**config.mk**
```make
export PLATFORM = asap7
export DESIGN_NAME = apb_regw_ctrl
export DESIGN_NICKNAME = d
export VERILOG_FILES = /design/src/rtl/apb_regw_pkg.sv /design/src/rtl/apb_regw_dec.sv /design/src/rtl/apb_regw_ctrl.sv
export SDC_FILE = /design/constraint.sdc
export NUM_CORES = 1
export LEC_CHECK = 0
export ABC_AREA = 1
export BUFFER_PORTS_ARGS = -buffer_cell BUFx3_ASAP7_75t_R
export CORE_ASPECT_RATIO = 2
export CORE_MARGIN = 3
export CORE_UTILIZATION = 36
export CORNER = TC
export CTS_CLUSTER_DIAMETER = 40
export DETAILED_ROUTE_END_ITERATION = 16
export PLACE_DENSITY = 0.64
export SLEW_MARGIN = 20
export SYNTH_ARGS = -nofsm -noshare
export SYNTH_HDL_FRONTEND = slang
export SYNTH_SLANG_ARGS = --single-unit
```
**constraint.sdc**
```tcl
# times in ps, capacitances in fF
create_clock -name PCLK -period 272 [get_ports PCLK]
set_input_delay 0 -clock PCLK [delete_from_list [all_inputs] [get_ports PCLK]]
set_output_delay 0 -clock PCLK [all_outputs]
set_load 2 [all_outputs]
```
**src/rtl/apb_regw_pkg.sv**
```systemverilog
// -----------------------------------------------------------------------------
// apb_regw_pkg
//   Shared definitions for the APB front-end of the regw register slices:
//   - state_t     : APB transfer FSM states
//   - CNT_W       : width of the wait-state counter (WAIT_CYC range 0..15)
//   - MAX_REGWN   : widest select vector the onehot() helper can build
//   - idx_width() : width of a slice index for a given slice count
//   - onehot()    : index -> one-hot vector (all-zero when out of range)
// -----------------------------------------------------------------------------
package apb_regw_pkg;

   typedef enum logic [1:0] {
      IDLE   = 2'd0,
      SETUP  = 2'd1,
      ACCESS = 2'd2
   } state_t;

   localparam int CNT_W     = 4;
   localparam int MAX_REGWN = 32;
   localparam int OH_IDX_W  = 5;  // log2(MAX_REGWN)

   // A single-slice build still needs a 1-bit index.
   function automatic int idx_width(input int n);
      return (n > 1) ? $clog2(n) : 1;
   endfunction

   function automatic logic [MAX_REGWN-1:0] onehot(input logic [31:0] idx);
      logic [MAX_REGWN-1:0] v;
      v = '0;
      if (idx < 32'(MAX_REGWN)) v[idx[OH_IDX_W-1:0]] = 1'b1;
      return v;
   endfunction

endpackage

```
**src/rtl/apb_regw_dec.sv**
```systemverilog
// -----------------------------------------------------------------------------
// apb_regw_dec
//   Combinational APB address decoder for the regw slices. Slice i lives at
//   BASE_ADDR+i. Addresses below BASE_ADDR (which wrap around when the base is
//   subtracted) and addresses at or beyond BASE_ADDR+REGWN are misses.
//
// Ports:
//   i_addr    in   AWIDTH  APB address
//   o_onehot  out  REGWN   one-hot slice select, all-zero on a miss
//   o_idx     out  IDX_W   slice index (meaningful only when o_hit=1)
//   o_hit     out  1       address falls inside the slice window
// -----------------------------------------------------------------------------
module apb_regw_dec
   import apb_regw_pkg::*;
#(
   parameter int AWIDTH    = 8,
   parameter int REGWN     = 5,
   parameter int BASE_ADDR = 0,
   parameter int IDX_W     = 3
) (
   input  logic [AWIDTH-1:0] i_addr,
   output logic [REGWN-1:0]  o_onehot,
   output logic [IDX_W-1:0]  o_idx,
   output logic              o_hit
);

   logic [AWIDTH-1:0] w_base;
   logic [AWIDTH-1:0] w_diff;

   assign w_base = AWIDTH'(BASE_ADDR);
   assign w_diff = i_addr - w_base;

   // The lower-bound compare is what rejects addresses that wrap below the
   // base; the difference alone cannot tell them apart from large offsets.
   assign o_hit    = (i_addr >= w_base) && (w_diff < AWIDTH'(REGWN));
   assign o_idx    = IDX_W'(w_diff);
   assign o_onehot = o_hit ? REGWN'(onehot(32'(w_diff))) : '0;

endmodule

```
**src/rtl/apb_regw_ctrl.sv**
```systemverilog
// -----------------------------------------------------------------------------
// apb_regw_ctrl
//   APB slave front-end for the regw register slices. Tracks the APB transfer
//   with an IDLE/SETUP/ACCESS FSM, drives one-hot read/write selects to the
//   slices during the setup phase, inserts WAIT_CYC wait states before a
//   registered PREADY, flags out-of-window addresses with PSLVERR and returns
//   the addressed slice's read data on PRDATA.
//
//   Transfer timeline with WAIT_CYC=N (bus setup cycle = FSM IDLE):
//     IDLE (PSEL=1,PENABLE=0) -> SETUP -> ACCESS x (N+1), PREADY in the last.
//
// Ports:
//   PCLK       in   1             clock, rising edge
//   PRESET     in   1             synchronous active-high reset
//   PSEL       in   1             APB select
//   PENABLE    in   1             APB enable
//   PWRITE     in   1             1 = write, 0 = read
//   PADDR      in   AWIDTH        APB address
//   pselw_r    out  REGWN         one-hot read select to the slices
//   pselw_w    out  REGWN         one-hot write select to the slices
//   slv_rdata  in   REGWN*DWIDTH  slice read data, slice i at [i*DWIDTH +: DWIDTH]
//   PRDATA     out  DWIDTH        bus read data (registered)
//   PREADY     out  1             transfer-complete strobe (registered)
//   PSLVERR    out  1             error response, only with PREADY (registered)
// -----------------------------------------------------------------------------
module apb_regw_ctrl
   import apb_regw_pkg::*;
#(
   parameter int DWIDTH    = 8,
   parameter int AWIDTH    = 8,
   parameter int REGWN     = 5,
   parameter int BASE_ADDR = 0,
   parameter int WAIT_CYC  = 0
) (
   input  logic                    PCLK,
   input  logic                    PRESET,
   input  logic                    PSEL,
   input  logic                    PENABLE,
   input  logic                    PWRITE,
   input  logic [AWIDTH-1:0]       PADDR,
   output logic [REGWN-1:0]        pselw_r,
   output logic [REGWN-1:0]        pselw_w,
   input  logic [REGWN*DWIDTH-1:0] slv_rdata,
   output logic [DWIDTH-1:0]       PRDATA,
   output logic                    PREADY,
   output logic                    PSLVERR
);

   localparam int                IDX_W    = idx_width(REGWN);
   localparam logic [CNT_W-1:0]  WAIT_LIM = CNT_W'(WAIT_CYC);

   // Registered transfer context
   state_t             r_state;
   logic [CNT_W-1:0]   r_cnt;
   logic [IDX_W-1:0]   r_idx;
   logic               r_hit;
   logic               r_write;

   // Next-state values
   state_t             w_state_nxt;
   logic [CNT_W-1:0]   w_cnt_nxt;
   logic [CNT_W-1:0]   w_cnt_inc;
   logic [IDX_W-1:0]   w_idx_nxt;
   logic               w_hit_nxt;
   logic               w_write_nxt;
   logic               w_ready_nxt;
   logic               w_err_nxt;
   logic [DWIDTH-1:0]  w_rdata_nxt;
   logic               w_start;

   // Decoder and read mux
   logic [REGWN-1:0]   w_dec_oh;
   logic [IDX_W-1:0]   w_dec_idx;
   logic               w_dec_hit;
   logic               w_sel_en;
   logic [DWIDTH-1:0]  w_slice;

   // ---------------------------------------------------------------------------
   // Address decode of the live bus address; feeds both the selects and the
   // context latched at the start of a transfer.
   // ---------------------------------------------------------------------------
   apb_regw_dec #(
      .AWIDTH    (AWIDTH),
      .REGWN     (REGWN),
      .BASE_ADDR (BASE_ADDR),
      .IDX_W     (IDX_W)
   ) u_dec (
      .i_addr   (PADDR),
      .o_onehot (w_dec_oh),
      .o_idx    (w_dec_idx),
      .o_hit    (w_dec_hit)
   );

   // ---------------------------------------------------------------------------
   // Slice selects: live only while the FSM is waiting for or has just seen a
   // setup phase, so the slices sample them in the setup cycle. Forced low
   // during reset so a master holding PSEL cannot reach the slices.
   // ---------------------------------------------------------------------------
   assign w_sel_en = !PRESET && PSEL && ((r_state == IDLE) || (r_state == SETUP));
   assign pselw_w  = (w_sel_en &&  PWRITE) ? w_dec_oh : '0;
   assign pselw_r  = (w_sel_en && !PWRITE) ? w_dec_oh : '0;

   // ---------------------------------------------------------------------------
   // Read mux on the latched index; only consulted for latched hits, so an
   // out-of-range index never reaches PRDATA.
   // ---------------------------------------------------------------------------
   always_comb begin
      w_slice = '0;
      for (int i = 0; i < REGWN; i++) begin
         if (r_idx == IDX_W'(i)) w_slice = slv_rdata[i*DWIDTH +: DWIDTH];
      end
   end

   assign w_cnt_inc = r_cnt + CNT_W'(1);

   // ---------------------------------------------------------------------------
   // FSM next-state and registered-output next values
   // ---------------------------------------------------------------------------
   always_comb begin
      // NOTE: every signal driven here gets a default first, so no path
      // through the case can leave one unassigned and infer a latch.
      w_state_nxt = r_state;
      w_cnt_nxt   = r_cnt;
      w_idx_nxt   = r_idx;
      w_hit_nxt   = r_hit;
      w_write_nxt = r_write;
      w_ready_nxt = 1'b0;
      w_err_nxt   = 1'b0;
      w_rdata_nxt = PRDATA;
      w_start     = 1'b0;

      case (r_state)
         IDLE: begin
            if (PSEL && !PENABLE) w_start = 1'b1;
         end

         SETUP: begin
            if (!PSEL) begin
               w_state_nxt = IDLE;               // aborted transfer
            end else begin
               w_state_nxt = ACCESS;
               w_ready_nxt = (WAIT_LIM == '0);   // zero waits: ready in 1st ACCESS
            end
         end

         ACCESS: begin
            if (!PSEL) begin
               w_state_nxt = IDLE;               // aborted, or master released bus
            end else if (PREADY) begin
               // Completing cycle: a new setup phase on the same edge chains
               // straight into the next transfer without passing IDLE.
               if (!PENABLE) w_start     = 1'b1;
               else          w_state_nxt = IDLE;
            end else begin
               // PREADY is registered, so it is raised on the edge where the
               // counter steps onto WAIT_CYC.
               w_cnt_nxt   = w_cnt_inc;
               w_ready_nxt = (w_cnt_inc == WAIT_LIM);
            end
         end

         default: w_state_nxt = IDLE;
      endcase

      if (w_start) begin
         w_state_nxt = SETUP;
         w_cnt_nxt   = '0;
         w_idx_nxt   = w_dec_idx;
         w_hit_nxt   = w_dec_hit;
         w_write_nxt = PWRITE;
      end

      // Response data is captured on the edge that enters the PREADY cycle;
      // writes and misses return zero.
      if (w_ready_nxt) begin
         w_err_nxt   = !r_hit;
         w_rdata_nxt = (r_hit && !r_write) ? w_slice : '0;
      end
   end

   // ---------------------------------------------------------------------------
   // State and registered outputs
   // ---------------------------------------------------------------------------
   always_ff @(posedge PCLK) begin
      // NOTE: sequential state uses non-blocking assignments so every register
      // samples its pre-edge inputs regardless of statement order.
      if (PRESET) begin
         r_state <= IDLE;
         r_cnt   <= '0;
         r_idx   <= '0;
         r_hit   <= 1'b0;
         r_write <= 1'b0;
         PRDATA  <= '0;
         PREADY  <= 1'b0;
         PSLVERR <= 1'b0;
      end else begin
         r_state <= w_state_nxt;
         r_cnt   <= w_cnt_nxt;
         r_idx   <= w_idx_nxt;
         r_hit   <= w_hit_nxt;
         r_write <= w_write_nxt;
         PRDATA  <= w_rdata_nxt;
         PREADY  <= w_ready_nxt;
         PSLVERR <= w_err_nxt;
      end
   end

endmodule
```
**asap7_excerpts/config.mk**
```make
# Excerpt of asap7/config.mk
# A value set with ?= is a default, which the design's own settings replace.
export DONT_USE_CELLS          = *x1p*_ASAP7* *xp*_ASAP7*
export DONT_USE_CELLS          += SDF* ICG*
export PLACE_DENSITY ?= 0.60
export MIN_ROUTING_LAYER       ?= M2
export MIN_CLK_ROUTING_LAYER   ?= M4
export MAX_ROUTING_LAYER       ?= M7
```
**asap7_excerpts/tech.lef**
```lef
# Excerpt of asap7/lef/asap7_tech_1x_201209.lef
LAYER M1
  TYPE ROUTING ;
  DIRECTION VERTICAL ;
  PITCH 0.036 ;
  WIDTH 0.018 ;
END M1
LAYER M2
  TYPE ROUTING ;
  DIRECTION HORIZONTAL ;
  WIDTH 0.018 ;
  PITCH 0.045 0.036 ;
END M2
LAYER M3
  TYPE ROUTING ;
  DIRECTION VERTICAL ;
  PITCH 0.036 ;
  WIDTH 0.018 ;
END M3
LAYER M4
  TYPE ROUTING ;
  DIRECTION HORIZONTAL ;
  PITCH 0.048 ;
  WIDTH 0.024 ;
END M4
LAYER M5
  TYPE ROUTING ;
  DIRECTION VERTICAL ;
  PITCH 0.048 ;
  WIDTH 0.024 ;
END M5
LAYER M6
  TYPE ROUTING ;
  DIRECTION HORIZONTAL ;
  PITCH 0.064 ;
  WIDTH 0.032 ;
END M6
LAYER M7
  TYPE ROUTING ;
  DIRECTION VERTICAL ;
  PITCH 0.064 ;
  WIDTH 0.032 ;
  TYPE ROUTING ;
  DIRECTION VERTICAL ;
END M7
# Excerpt of asap7/lef/asap7sc7p5t_28_R_1x_220121a.lef
SITE asap7sc7p5t
  CLASS CORE ;
  SIZE 0.054 BY 0.270 ;
END asap7sc7p5t
```
**asap7_excerpts/setRC.tcl**
```tcl
# Excerpt of asap7/setRC.tcl
# kohm/um and fF/um, for estimates until the routed wires are extracted.
set_layer_rc -layer M2 -resistance 4.62311E-02 -capacitance 1.84542E-01
set_layer_rc -layer M3 -resistance 3.63251E-02 -capacitance 1.53955E-01
set_layer_rc -layer M4 -resistance 2.03083E-02 -capacitance 1.89434E-01
set_layer_rc -layer M5 -resistance 1.93005E-02 -capacitance 1.71593E-01
set_layer_rc -layer M6 -resistance 1.18619E-02 -capacitance 1.76146E-01
set_layer_rc -layer M7 -resistance 1.25311E-02 -capacitance 1.47030E-01
set_wire_rc -signal -resistance 3.23151E-02 -capacitance 1.73323E-01
set_wire_rc -clock -resistance 5.13971E-02 -capacitance 1.44549E-01
```
**asap7_excerpts/cells.lib**
```liberty
/* Parts of the Liberty data used for synthesis and timing (excerpt, values as in the source).
   Cells: for some kinds of gate, the type with the most instances after synthesis of the first run.
   It also covers part of the worst setup path after layout of the first run. Some of that path's
   arcs have their delay table, in full. Where several tables fit an arc's edges, the slowest sets
   its delay; tables that set no delay on this path are left out. Units and nominal conditions, the
   same in each file, are given once. Other cells, attributes and tables are omitted. */
/* asap7/lib/NLDM/asap7sc7p5t_AO_RVT_TT_nldm_211120.lib.gz */
library (asap7sc7p5t_AO_RVT_TT_nldm_211120) {
  delay_model : table_lookup;
  capacitive_load_unit (1,ff);
  leakage_power_unit : "1pW";
  time_unit : "1ps";
  voltage_unit : "1V";
  nom_temperature : 25;
  nom_voltage : 0.7;
  operating_conditions (PVT_0P7V_25C) {
    process : 1;
    temperature : 25;
    voltage : 0.7;
  }
  lu_table_template (delay_template_7x7_x1) {
    variable_1 : input_net_transition;
    variable_2 : total_output_net_capacitance;
  }
  cell (AOI21x1_ASAP7_75t_R) {
    area : 0.11664;
    leakage_power () {
      value : 126.959;
    }
    pin (Y) {
      direction : output;
      function : "(!A1 * !B) + (!A2 * !B)";
      max_capacitance : 23.04;
      timing () {
        related_pin : "B";
        timing_sense : negative_unate;
        timing_type : combinational;
        when : "(A1 * !A2)";
        cell_rise (delay_template_7x7_x1) {
          index_1 ("5, 10, 20, 40, 80, 160, 320");
          index_2 ("0.36, 0.72, 1.44, 2.88, 5.76, 11.52, 23.04");
          values ( \
            "8.80199, 10.2761, 13.1697, 18.8431, 30.0584, 52.3643, 96.8933", \
            "10.3047, 11.7541, 14.7002, 20.4118, 31.6265, 53.9589, 98.4339", \
            "13.0771, 14.8806, 17.9231, 23.5692, 34.8207, 57.2122, 101.641", \
            "16.8376, 19.17, 23.2923, 30.0869, 41.5055, 63.7484, 108.211", \
            "21.7051, 24.8988, 30.3837, 39.5375, 54.1464, 77.5279, 121.396", \
            "28.1571, 32.4026, 39.7459, 52.1511, 71.3536, 102.296, 149.052", \
            "36.7224, 42.3474, 52.0501, 68.4358, 94.4841, 135.466, 197.9" \
          );
        }
      }
    }
    pin (A1) {
      direction : input;
      capacitance : 1.11252;
    }
    pin (A2) {
      direction : input;
      capacitance : 0.963289;
    }
    pin (B) {
      direction : input;
      capacitance : 1.13437;
    }
  }
}
/* asap7/lib/NLDM/asap7sc7p5t_INVBUF_RVT_TT_nldm_220122.lib.gz */
library (asap7sc7p5t_INVBUF_RVT_TT_nldm_211120) {
  lu_table_template (delay_template_7x7_x1) {
    variable_1 : input_net_transition;
    variable_2 : total_output_net_capacitance;
  }
  cell (BUFx2_ASAP7_75t_R) {
    area : 0.0729;
    pin (Y) {
      direction : output;
      function : "A";
      max_capacitance : 92.16;
      timing () {
        related_pin : "A";
        timing_sense : positive_unate;
        timing_type : combinational;
        cell_rise (delay_template_7x7_x1) {
          index_1 ("5, 10, 20, 40, 80, 160, 320");
          index_2 ("1.44, 2.88, 5.76, 11.52, 23.04, 46.08, 92.16");
          values ( \
            "17.1391, 20.4947, 26.5415, 38.1179, 60.9729, 106.576, 197.685", \
            "18.9382, 22.2233, 28.3809, 39.8884, 62.7182, 108.327, 199.436", \
            "22.2077, 25.515, 31.5351, 43.0399, 65.9169, 111.526, 202.637", \
            "27.6291, 31.04, 37.1229, 48.6769, 71.4952, 117.088, 208.215", \
            "34.9755, 38.488, 44.615, 56.2311, 79.1033, 124.755, 215.846", \
            "44.65, 48.4698, 54.6971, 66.3408, 89.2373, 135.164, 226.117", \
            "56.8816, 61.3067, 67.9985, 79.7046, 102.412, 148.057, 239.265" \
          );
        }
      }
    }
    pin (A) {
      direction : input;
      capacitance : 0.534279;
    }
  }
  cell (INVx1_ASAP7_75t_R) {
    area : 0.04374;
    leakage_power () {
      value : 51.1588;
    }
    pin (Y) {
      direction : output;
      function : "!A";
      max_capacitance : 46.08;
    }
    pin (A) {
      direction : input;
      capacitance : 0.619928;
    }
  }
}
/* asap7/lib/NLDM/asap7sc7p5t_SEQ_RVT_TT_nldm_220123.lib */
library (asap7sc7p5t_SEQ_RVT_TT_nldm_220123) {
  cell (DFFHQNx1_ASAP7_75t_R) {
    area : 0.2916;
    leakage_power () {
      value : 229.737;
    }
    pin (QN) {
      direction : output;
      function : "IQN";
      max_capacitance : 46.08;
    }
    pin (CLK) {
      direction : input;
      capacitance : 0.474736;
    }
    pin (D) {
      direction : input;
      capacitance : 0.558822;
    }
    ff (IQN,IQNN) {
      clocked_on : "CLK";
      next_state : "!D";
    }
  }
}
/* asap7/lib/NLDM/asap7sc7p5t_SIMPLE_RVT_TT_nldm_211120.lib.gz */
library (asap7sc7p5t_SIMPLE_RVT_TT_nldm_211120) {
  lu_table_template (delay_template_7x7_x1) {
    variable_1 : input_net_transition;
    variable_2 : total_output_net_capacitance;
  }
  cell (AND4x1_ASAP7_75t_R) {
    area : 0.10206;
    leakage_power () {
      value : 92.1278;
    }
    pin (Y) {
      direction : output;
      function : "(A * B * C * D)";
      max_capacitance : 46.08;
    }
    pin (A) {
      direction : input;
      capacitance : 0.59462;
    }
    pin (B) {
      direction : input;
      capacitance : 0.552521;
    }
    pin (C) {
      direction : input;
      capacitance : 0.549304;
    }
    pin (D) {
      direction : input;
      capacitance : 0.567779;
    }
  }
  cell (NAND2x1_ASAP7_75t_R) {
    area : 0.08748;
    leakage_power () {
      value : 91.2355;
    }
    pin (Y) {
      direction : output;
      function : "(!A) + (!B)";
      max_capacitance : 46.08;
      timing () {
        related_pin : "B";
        timing_sense : negative_unate;
        timing_type : combinational;
        cell_fall (delay_template_7x7_x1) {
          index_1 ("5, 10, 20, 40, 80, 160, 320");
          index_2 ("0.72, 1.44, 2.88, 5.76, 11.52, 23.04, 46.08");
          values ( \
            "6.5223, 8.65977, 12.8212, 21.0656, 37.5115, 70.413, 136.198", \
            "8.14373, 10.2745, 14.4145, 22.6994, 39.1016, 72.107, 137.834", \
            "10.2158, 13.1088, 17.7457, 25.9856, 42.3784, 75.3163, 141.036", \
            "12.9037, 16.8992, 23.1671, 32.7547, 49.335, 82.1571, 147.899", \
            "15.9811, 21.3879, 30.0204, 43.0511, 62.8081, 95.4389, 161.352", \
            "19.2702, 26.6206, 38.4652, 56.308, 82.4591, 122.475, 188.335", \
            "21.6028, 31.7518, 47.6553, 72.2157, 108.6, 161.703, 241.635" \
          );
        }
      }
    }
    pin (A) {
      direction : input;
      capacitance : 0.990183;
    }
    pin (B) {
      direction : input;
      capacitance : 0.990331;
    }
  }
}
```
# Use of the excerpt's cells after synthesis of the first run

Instances and area:

| library cell     | number | area of all instances (um^2) |
|---|---|---|
| AOI21x1          | 37     | 4.316 |
| INVx1            | 35     | 1.531 |
| NAND2x1          | 28     | 2.449 |
| AND4x1           | 25     | 2.552 |
| DFFHQNx1         | 21     | 6.124 |
| BUFx2            | 6      | 0.437 |
| other types (16) | 60     | 6.780 |
| all cells        | 212    | 24.188 |

# Slew, load and delay along the final worst setup path of the first run

Loads are pin plus wire capacitance. Wire resistance can move a delay away from a plain table lookup.

Kind: register -> register
Launch clock arrival: 53.5 ps

Arcs:

| library cell | pins    | transitions | input wire delay (ps) | slew at the input (ps) | fanout | load capacitance (fF) | cell delay (ps) | output arrival (ps) |
|---|---|---|---|---|---|---|---|---|
| DFFHQNx1     | CLK->QN | rise->fall  | 0.0                   | 25.0                   | 7      | 4.49                  | 72.2            | 125.7 |
| BUFx3        | A->Y    | fall->fall  | 0.1                   | 47.3                   | 5      | 5.77                  | 35.5            | 161.3 |
| NAND3x1      | C->Y    | fall->rise  | 1.4                   | 19.9                   | 8      | 9.08                  | 52.7            | 215.4 |
| OAI21x1      | A2->Y   | rise->fall  | 1.2                   | 95.0                   | 1      | 1.22                  | 21.6            | 238.2 |
| AOI21x1      | B->Y    | fall->rise  | 0.1                   | 30.0                   | 1      | 1.02                  | 18.5            | 256.8 |
| NAND2x1      | B->Y    | rise->fall  | 0.0                   | 20.7                   | 1      | 1.04                  | 11.6            | 268.4 |
| AOI21x1      | A2->Y   | fall->rise  | 0.1                   | 13.1                   | 1      | 0.58                  | 11.8            | 280.4 |
| BUFx2        | A->Y    | rise->rise  | 0.0                   | 21.7                   | 1      | 0.65                  | 20.8            | 301.2 |

Arrival time: 301.3 ps
Required time: 316.0 ps
Path slack: 14.7 ps

==> results.toml, run 1 <==
[run_status]
status = "completed"

[routing]
via_per_inst = 5.452
drtIter0Drc = 28
vias = 2219
wirelength_um = 759
drc = 0
first_pass_iters = 4
ant_nets = 0
wire_per_inst_um = 1.865

[global_route]
grt_max_degree = 21
gr-total-overflow = 0
grt_pass1_wl_mm = 1.149
gr-usage-m3_pct = 8.932
gr-usage-all-layers_pct = 4.489
grt_use_m2_pct = 6.346
grt_pass1_vias = 2337
m4_usage_pct = 3.558
gr-max-usage-layer = "M3"

[layout]
final_layout_size_suffix_gt1_share_pct = 42.11
finalNonFillerCells = 407
fillers = 407
nets = 377
diodes = 0
areaGrowthSynthToFinish_pct = 49.73

[clock_tree]
cts_tree = "built"
cts.reportedPaths.clkPinSlew_ps = 25
cts-resized-gates = 0
cts_sinks = 21
clock_latency_ps = 54
cts_setup_buffers = 0
cts_inserted_buffers = 3
cts_buffer_depth = 2
cts_root_buffer = "BUFx4"
cts_hold_buffers = 38
htreeDepth = 1

[worst_setup_path]
cpMostUsedCell = "AOI21x1"
regToRegSetupSlack_ps = 15
reg2reg_to = "PRDATA[7]$_SDFFE_PP0P_"
worstPathCellList = "BUFx3 -> NAND3x1 -> OAI21x1 -> AOI21x1 -> NAND2x1 -> AOI21x1 -> BUFx2"
critPathMaxStageDelay_ps = 72
crit_path_top_delay_cell = "DFFHQNx1"
rr_startpoint = "r_idx[1]$_SDFFE_PP0P_"
cp_max_fo = 8
end_kind = "flip-flop"
arrival_ps = 301
critPathLaunchType = "flip-flop"
crit_type = "reg -> reg"
rr_worst_depth = 7
cp.required_ps = 316

[logic_synthesis]
synth_top_area_share_pct = 25.32
yosysTopAreaCell = "DFFHQNx1"
ys_top_cells_by_count = "AOI21x1, INVx1, NAND2x1, AND4x1, DFFHQNx1"
synth_nets = 265
async_flop_share_pct = 0
synth_seq_cells = 21
synthCells = 212
ys_types = 22
synth-seq-area-share_pct = 25.32
post_synth_main_area_contributors = "DFFHQNx1, AOI21x1, AND4x1"
synth_ff_type = "DFFHQNx1"
syn_area_um2 = 24.19
ys_warn_count = 1
yosysMostFrequentCell = "AOI21x1"
post_synth.cell_area_avg_um2 = 0.1141

[floorplan]
initial_utilization_pct = 37.26
die_h_um = 17.59
die_area_um2 = 207.5
coreArea_um2 = 64.91
die_x_um = 11.80
rows = 42
ioPinCount = 73

[power_and_ir_drop]
switchingPower_mw = 0.07040
p_leak_nw = 33.12
peakVddDrop_uv = 8081
power_frac_comb_pct = 27.5
internal-power_mw = 0.1840
swShare_pct = 27.68
p_seq_share_pct = 37.7
p_per_area_mw_per_mm2 = 7024
p_clk_share_pct = 34.8

[hold_path]
min_from = "slv_rdata[16]"
hp-class = "in -> reg"
holdPathStages = 6
holdPathEnd = "PRDATA[0]$_SDFFE_PP0P_"

[timing]
finalSetupViolCount = 0
hold_violations = 0
tns_ps = 0
tightest_slew_ps = 108.6
slew_viol_final = 0
fin_crit_ps = 257.3
rsz0062_at_grt = "no"
timing.fmax_mhz = 3887
fin_worst_skew_ps = 2.560
final.setup.worst_slack_ps = 14.74
post-route-period-util_pct = 94.58
slew_headroom_pct = 66.06

[job]
cap_violations = 0

[placed_design]
dp.cells = 365
portBuffers = 72
hpwl_um = 662.2
gp_congestion = 0.5518
dpl_worst_slack_ps = 30.34
[how the worst max path moves through the flow]
stage                               start                endpoint  slack (ps)  cells after the start
floorplan           r_idx[0]$_SDFFE_PP0P_  PRDATA[3]$_SDFFE_PP0P_          42                      7
global placement    r_idx[1]$_SDFFE_PP0P_  PRDATA[0]$_SDFFE_PP0P_          33                      6
detailed placement  r_idx[1]$_SDFFE_PP0P_  PRDATA[0]$_SDFFE_PP0P_          30                      6
CTS                 r_idx[1]$_SDFFE_PP0P_  PRDATA[7]$_SDFFE_PP0P_          14                      7
global route        r_idx[1]$_SDFFE_PP0P_  PRDATA[7]$_SDFFE_PP0P_           2                      7
finish              r_idx[1]$_SDFFE_PP0P_  PRDATA[7]$_SDFFE_PP0P_          15                      7
[sequential cells by signal (all words and copies together) (netlist names)]
name,cells
PRDATA,8
PREADY,1
PSLVERR,1
r_cnt,4
r_hit,1
r_idx,3
r_state,2
r_write,1
[layout by cell type (no fill, tap or decap), types with 9 or more instances in the layout]
| cell | count |
|---|---|
| NOR2x1 | 14 |
| BUFx2 | 38 |
| AND4x1 | 25 |
| DFFHQNx1 | 21 |
| INVx1 | 35 |
| AOI21x1 | 37 |
| NAND2x1 | 28 |
| OAI21x1 | 9 |
| BUFx3 | 78 |
[stage by stage]
stage	utilization (%)	instance area (µm²)	power, mW	hold slack [ps]
finish	55.80	36.22	0.2544	0.6902
global route	55.80	36.22	0.2623	1.309
CTS	55.80	36.22	0.2563	0.1415
detailed placement	50.38	32.70	0.1626	27.13
global placement	50.38	32.70	0.1621	26.88
floorplan	-	24.19	0.1387	3.655
[cells by family after synthesis]
group / share of synthesized area, %
AO/OA/AOI/OAI: 25.92
buffers and inverters: 10.19
flip-flops: 25.32
AND/OR/NAND/NOR: 38.58
[routing by layer]
metal	wire length, µm	vias up
M5	89	0
M1	-	931
M6	0	0
M4	119	66
M2	204	1102
M7	0	-
M3	346	120
[power groups by stage]
stage | logic, mW | registers, mW | clock network, mW
final | 0.0699 | 0.0959 | 0.0886
after global routing | 0.0738 | 0.0960 | 0.0925
after CTS | 0.0703 | 0.0959 | 0.0901
after detailed placement | 0.0627 | 0.0999 | 0
after global placement | 0.0622 | 0.0999 | 0
after floorplan | 0.0395 | 0.0992 | 0
[layout make-up]
| cell class | count | area, µm² | area share [%] |
|---|---|---|---|
| clock buffers | 4 | 0.7436 | 2.053 |
| inverters | 38 | 1.706 | 4.710 |
| multi-input cells | 144 | 15.60 | 43.08 |
| flip-flops and latches | 21 | 6.124 | 16.91 |
| well taps | 84 | 2.449 | 6.763 |
| repair buffers | 116 | 9.594 | 26.49 |
[critical path: cells and delay by family, from the launching register on]
| kind | cells | cell delay (ps) |
|---|---|---|
| AO/OA/AOI/OAI | 3 | 52 |
| flip-flops | 1 | 72 |
| AND/OR/NAND/NOR | 2 | 64 |
| buffers and inverters | 2 | 56 |
Note: power is estimated with default switching activity, not from simulation.
==> run 2: changes to the inputs <==
==> constraint.sdc (replaced) <==
# times in ps, capacitances in fF
create_clock -name PCLK -period 272 [get_ports PCLK]
set_input_delay 27.2 -clock PCLK [delete_from_list [all_inputs] [get_ports PCLK]]
set_output_delay 27.2 -clock PCLK [all_outputs]
set_load 2 [all_outputs]
==> results.toml, run 2 (synthesis results as in run 1) <==
[worst_setup_path]
crit_type = "reg -> out"
reg2reg_to = "PRDATA[7]$_SDFFE_PP0P_"
regToRegSetupSlack_ps = 34
crit_path_end = "pselw_r[0]"
cp_max_fo = 4
critPathLaunchType = "flip-flop"
rr_worst_depth = 6
end_kind = "primary output"
cp.required_ps = 245
critPathLaunch = "r_state[1]$_SDFFE_PP0P_"
arrival_ps = 233
rr_startpoint = "r_idx[1]$_SDFFE_PP0P_"

[clock_tree]
htreeDepth = 1
cts.reportedPaths.clkPinSlew_ps = 26
cts_setup_buffers = 0
cts_buffer_depth = 2
cts_hold_buffers = 5
clock_latency_ps = 54
cts_inserted_buffers = 3
cts_sinks = 21
cts_root_buffer = "BUFx4"
cts_tree = "built"
cts-resized-gates = 0

[floorplan]
die_x_um = 11.80
ioPinCount = 73
coreArea_um2 = 64.91
die_h_um = 17.59
rows = 42
initial_utilization_pct = 37.26
die_area_um2 = 207.5

[power_and_ir_drop]
p_clk_share_pct = 35.7
p_seq_share_pct = 38.6
p_leak_nw = 30.31
power_frac_comb_pct = 25.6
switchingPower_mw = 0.06865
peakVddDrop_uv = 10960
swShare_pct = 27.65
internal-power_mw = 0.1796
p_per_area_mw_per_mm2 = 7323

[timing]
rsz0062_at_grt = "no"
post-route-period-util_pct = 95.64
fin_crit_ps = 260.1
tightest_slew_ps = 108.5
fin_worst_skew_ps = 2.531
holdWs_ps = 10.40
slew_headroom_pct = 66.09
hold_violations = 0
slew_viol_final = 0
tns_ps = 0
timing.fmax_mhz = 3844
finalSetupViolCount = 0

[routing]
vias = 2032
drc = 0
via_per_inst = 5.419
wirelength_um = 726
first_pass_iters = 4
ant_nets = 0
drtIter0Drc = 42
wire_per_inst_um = 1.936

[run_status]
status = "completed"

[layout]
layout_common_cells = "BUFx3, AOI21x1, INVx1"
nets = 345
layout_commonest_cell = "BUFx3"
regArea_um2 = 6.124
final_layout_size_suffix_gt1_share_pct = 35.74
design_area_um2 = 33.90
fillers = 369
largest_register_ffs = 8
diodes = 0
areaGrowthSynthToFinish_pct = 40.15
regMostFlops = "PRDATA"
finalNonFillerCells = 375
multi_input_area_um2 = 15.60
biggestRegsByFlops = "PRDATA x8, r_cnt x4, r_idx x3"

[global_route]
gr-total-overflow = 0
grt_max_degree = 21
grt_pass1_vias = 2110
grt_pass1_wl_mm = 1.076
gr-usage-all-layers_pct = 4.247

[placed_design]
dpl_cell_area_um2 = 32.79
gp_congestion = 0.5513
hpwl_um = 656.9
portBuffers = 72
dp.cells = 366

[job]
cap_violations = 0

[hold_path]
hp-class = "in -> reg"
## run 2: how the worst min path moves through the flow
stage	startpoint	end	slack (ps)	depth (start not counted)
after global placement	PWRITE	r_write$_SDFFE_PP0P_	54	2
after global routing	PWRITE	r_write$_SDFFE_PP0P_	10	3
after detailed placement	PWRITE	r_write$_SDFFE_PP0P_	54	2
after floorplan	PRESET	r_state[0]$_SDFFE_PP0P_	31	1
final	slv_rdata[36]	PRDATA[4]$_SDFFE_PP0P_	10	5
after CTS	PWRITE	r_write$_SDFFE_PP0P_	9	3
## run 2: per-layer routing
layer  vias to the layer above  GRT usage [%]  routed length, µm
M7                           -              0                  0
M6                           0              0                  0
M5                           2          3.732                104
M4                          60          3.810                127
M3                         115          7.935                309
M2                         988          5.772                184
M1                         867              -                  -
## run 2: final cells by class
type	instances	share of cell area [%]
Inverter	38	5.032
Timing Repair Buffer	84	21.46
Tap cell	84	7.226
Multi-Input combinational cell	144	46.02
Clock buffer	4	2.194
Sequential cell	21	18.06
## run 2: stage by stage
stage / power, mW / setup WS [ps] / util, %
global route: 0.2558 / 2.711 / 52.22
CTS: 0.2500 / 9.634 / 52.22
floorplan: 0.1387 / 41.65 / -
finish: 0.2482 / 11.87 / 52.22
global placement: 0.1624 / 32.78 / 50.52
detailed placement: 0.1627 / 31.53 / 50.52
## run 2: power by group through the flow
stage | Clock, mW | Combinational, mW | Sequential (mW)
2_1_floorplan | 0 | 0.0395 | 0.0992
3_3_place_gp | 0 | 0.0626 | 0.0999
3_5_place_dp | 0 | 0.0628 | 0.0999
4_1_cts | 0.0899 | 0.0641 | 0.0959
5_1_grt | 0.0923 | 0.0674 | 0.0960
6_report | 0.0887 | 0.0636 | 0.0959
## run 2: worst max-delay path, stage by stage, from the launching register on
cell	delay, ps
DFFHQNx1	65
AND4x1	49
INVx1	23
NOR3x1	17
BUFx3	24
==> run 3: changes to the inputs <==
- BUFFER_PORTS_ARGS: -buffer_cell BUFx3_ASAP7_75t_R -> not set
- CORE_ASPECT_RATIO: 2 -> 0.5
- DONT_BUFFER_PORTS: not set -> 1
- PLACE_DENSITY: 0.64 -> 0.55
==> results.toml, run 3 (synthesis results as in run 1) <==
[run_status]
status = "completed"

[worst_setup_path]
crit_type = "reg -> reg"
arrival_ps = 295
end_kind = "flip-flop"
cp_max_fo = 8
critPathLaunchType = "flip-flop"
cp.required_ps = 313

[timing]
rsz0062_at_grt = "no"
fin_worst_skew_ps = 3.385
slew_viol_final = 0
fin_crit_ps = 253.9
tns_ps = 0
finalSetupViolCount = 0
timing.fmax_mhz = 3939
holdWs_ps = 3.303
hold_violations = 0
final.setup.worst_slack_ps = 18.11
post-route-period-util_pct = 93.34
tightest_slew_ps = 104.6
slew_headroom_pct = 67.31

[power_and_ir_drop]
swShare_pct = 27.90
internal-power_mw = 0.1672
p_leak_nw = 22.97
p_clk_share_pct = 38.3
finalPower_mw = 0.2319
peakVddDrop_uv = 3262
switchingPower_mw = 0.06471
power_frac_comb_pct = 20.3
p_seq_share_pct = 41.4
p_per_area_mw_per_mm2 = 8360

[layout]
layout_common_cells = "AOI21x1, INVx1, NAND2x1"
final_layout_size_suffix_gt1_share_pct = 21.76
areaGrowthSynthToFinish_pct = 14.71
layout_commonest_cell = "AOI21x1"
regMostFlops = "PRDATA"
diodes = 0
nets = 293
fillers = 366
largest_register_ffs = 8
biggestRegsByFlops = "PRDATA x8, r_cnt x4, r_idx x3"

[clock_tree]
cts_hold_buffers = 27
cts_sinks = 21
cts_tree = "built"
cts_inserted_buffers = 3
cts.reportedPaths.clkPinSlew_ps = 27
cts_buffer_depth = 2
htreeDepth = 1
cts_setup_buffers = 0
cts_root_buffer = "BUFx4"
cts-resized-gates = 0
clock_latency_ps = 55

[floorplan]
rows = 20
die_area_um2 = 207.5
coreArea_um2 = 62.40
die_h_um = 11.80
ioPinCount = 73
initial_utilization_pct = 38.76
die_x_um = 17.59

[global_route]
grt_max_degree = 25
gr-usage-all-layers_pct = 4.026
grt_pass1_vias = 1910
gr-total-overflow = 0
grt_pass1_wl_mm = 1.018

[routing]
wl_m2_um = 224
ant_nets = 0
routed-wl-m3_um = 254
wirelength_um = 693
drtIter0Drc = 47
first_pass_iters = 4
via_per_inst = 6.778
wire_per_inst_um = 2.484
route.m4.wl_um = 99
vias = 1891
drc = 0

[placed_design]
hpwl_um = 601.7
dpl_worst_slack_ps = 35.18
portBuffers = 0
gp_congestion = 0.5308

[job]
cap_violations = 0

[hold_path]
hp-class = "in -> reg"
-- run 3: worst max-delay path: stages (launching register included) --
cell      delay (ps)
DFFHQNx1          77
INVx1             22
AND3x1            61
AOI21x1           20
NAND2x1           19
NAND2x1           10
BUFx2             20
AOI21x1           11
-- run 3: path summary, 6_finish.rpt --
path,startpoint,end,slack [ps],cells after the start
max,r_idx[1]$_SDFFE_PP0P_,PRDATA[0]$_SDFFE_PP0P_,18,7
min,PRESET,r_state[1]$_SDFFE_PP0P_,3,3
max reg2reg,r_idx[1]$_SDFFE_PP0P_,PRDATA[0]$_SDFFE_PP0P_,18,7
min reg2reg,r_cnt[1]$_SDFFE_PP0P_,r_cnt[1]$_SDFFE_PP0P_,67,1
-- run 3: layout make-up --
class / count / area, µm² / share of cell area [%]
multi-input combinational: 144 / 15.60 / 56.23
inverter: 38 / 1.706 / 6.148
clock buffer: 4 / 0.7436 / 2.680
timing repair buffer: 32 / 2.406 / 8.671
sequential: 21 / 6.124 / 22.07
tap: 40 / 1.166 / 4.204
-- run 3: power by group through the flow --
stage / clock, mW / sequential (mW) / combinational (mW)
4_1_cts: 0.0897 / 0.0959 / 0.0475
2_1_floorplan: 0 / 0.0992 / 0.0395
3_3_place_gp: 0 / 0.0999 / 0.0398
5_1_grt: 0.0921 / 0.0961 / 0.0501
3_5_place_dp: 0 / 0.0999 / 0.0404
6_report: 0.0889 / 0.0959 / 0.0471
-- run 3: per-layer routing --
layer / global-route usage (%) / up-vias
M6: 0 / 0
M2: 6.995 / 952
M4: 3.237 / 61
M7: 0 / -
M3: 6.452 / 113
M5: 3.620 / 2
M1: - / 763
-- run 3: through the flow --
stage	cell area (µm²)	instances	util (%)
2_1_floorplan	24.19	212	-
3_3_place_gp	25.03	248	40.12
3_5_place_dp	25.03	248	40.12
4_1_cts	27.75	279	44.46
5_1_grt	27.75	279	44.46
6_report	27.75	279	44.46
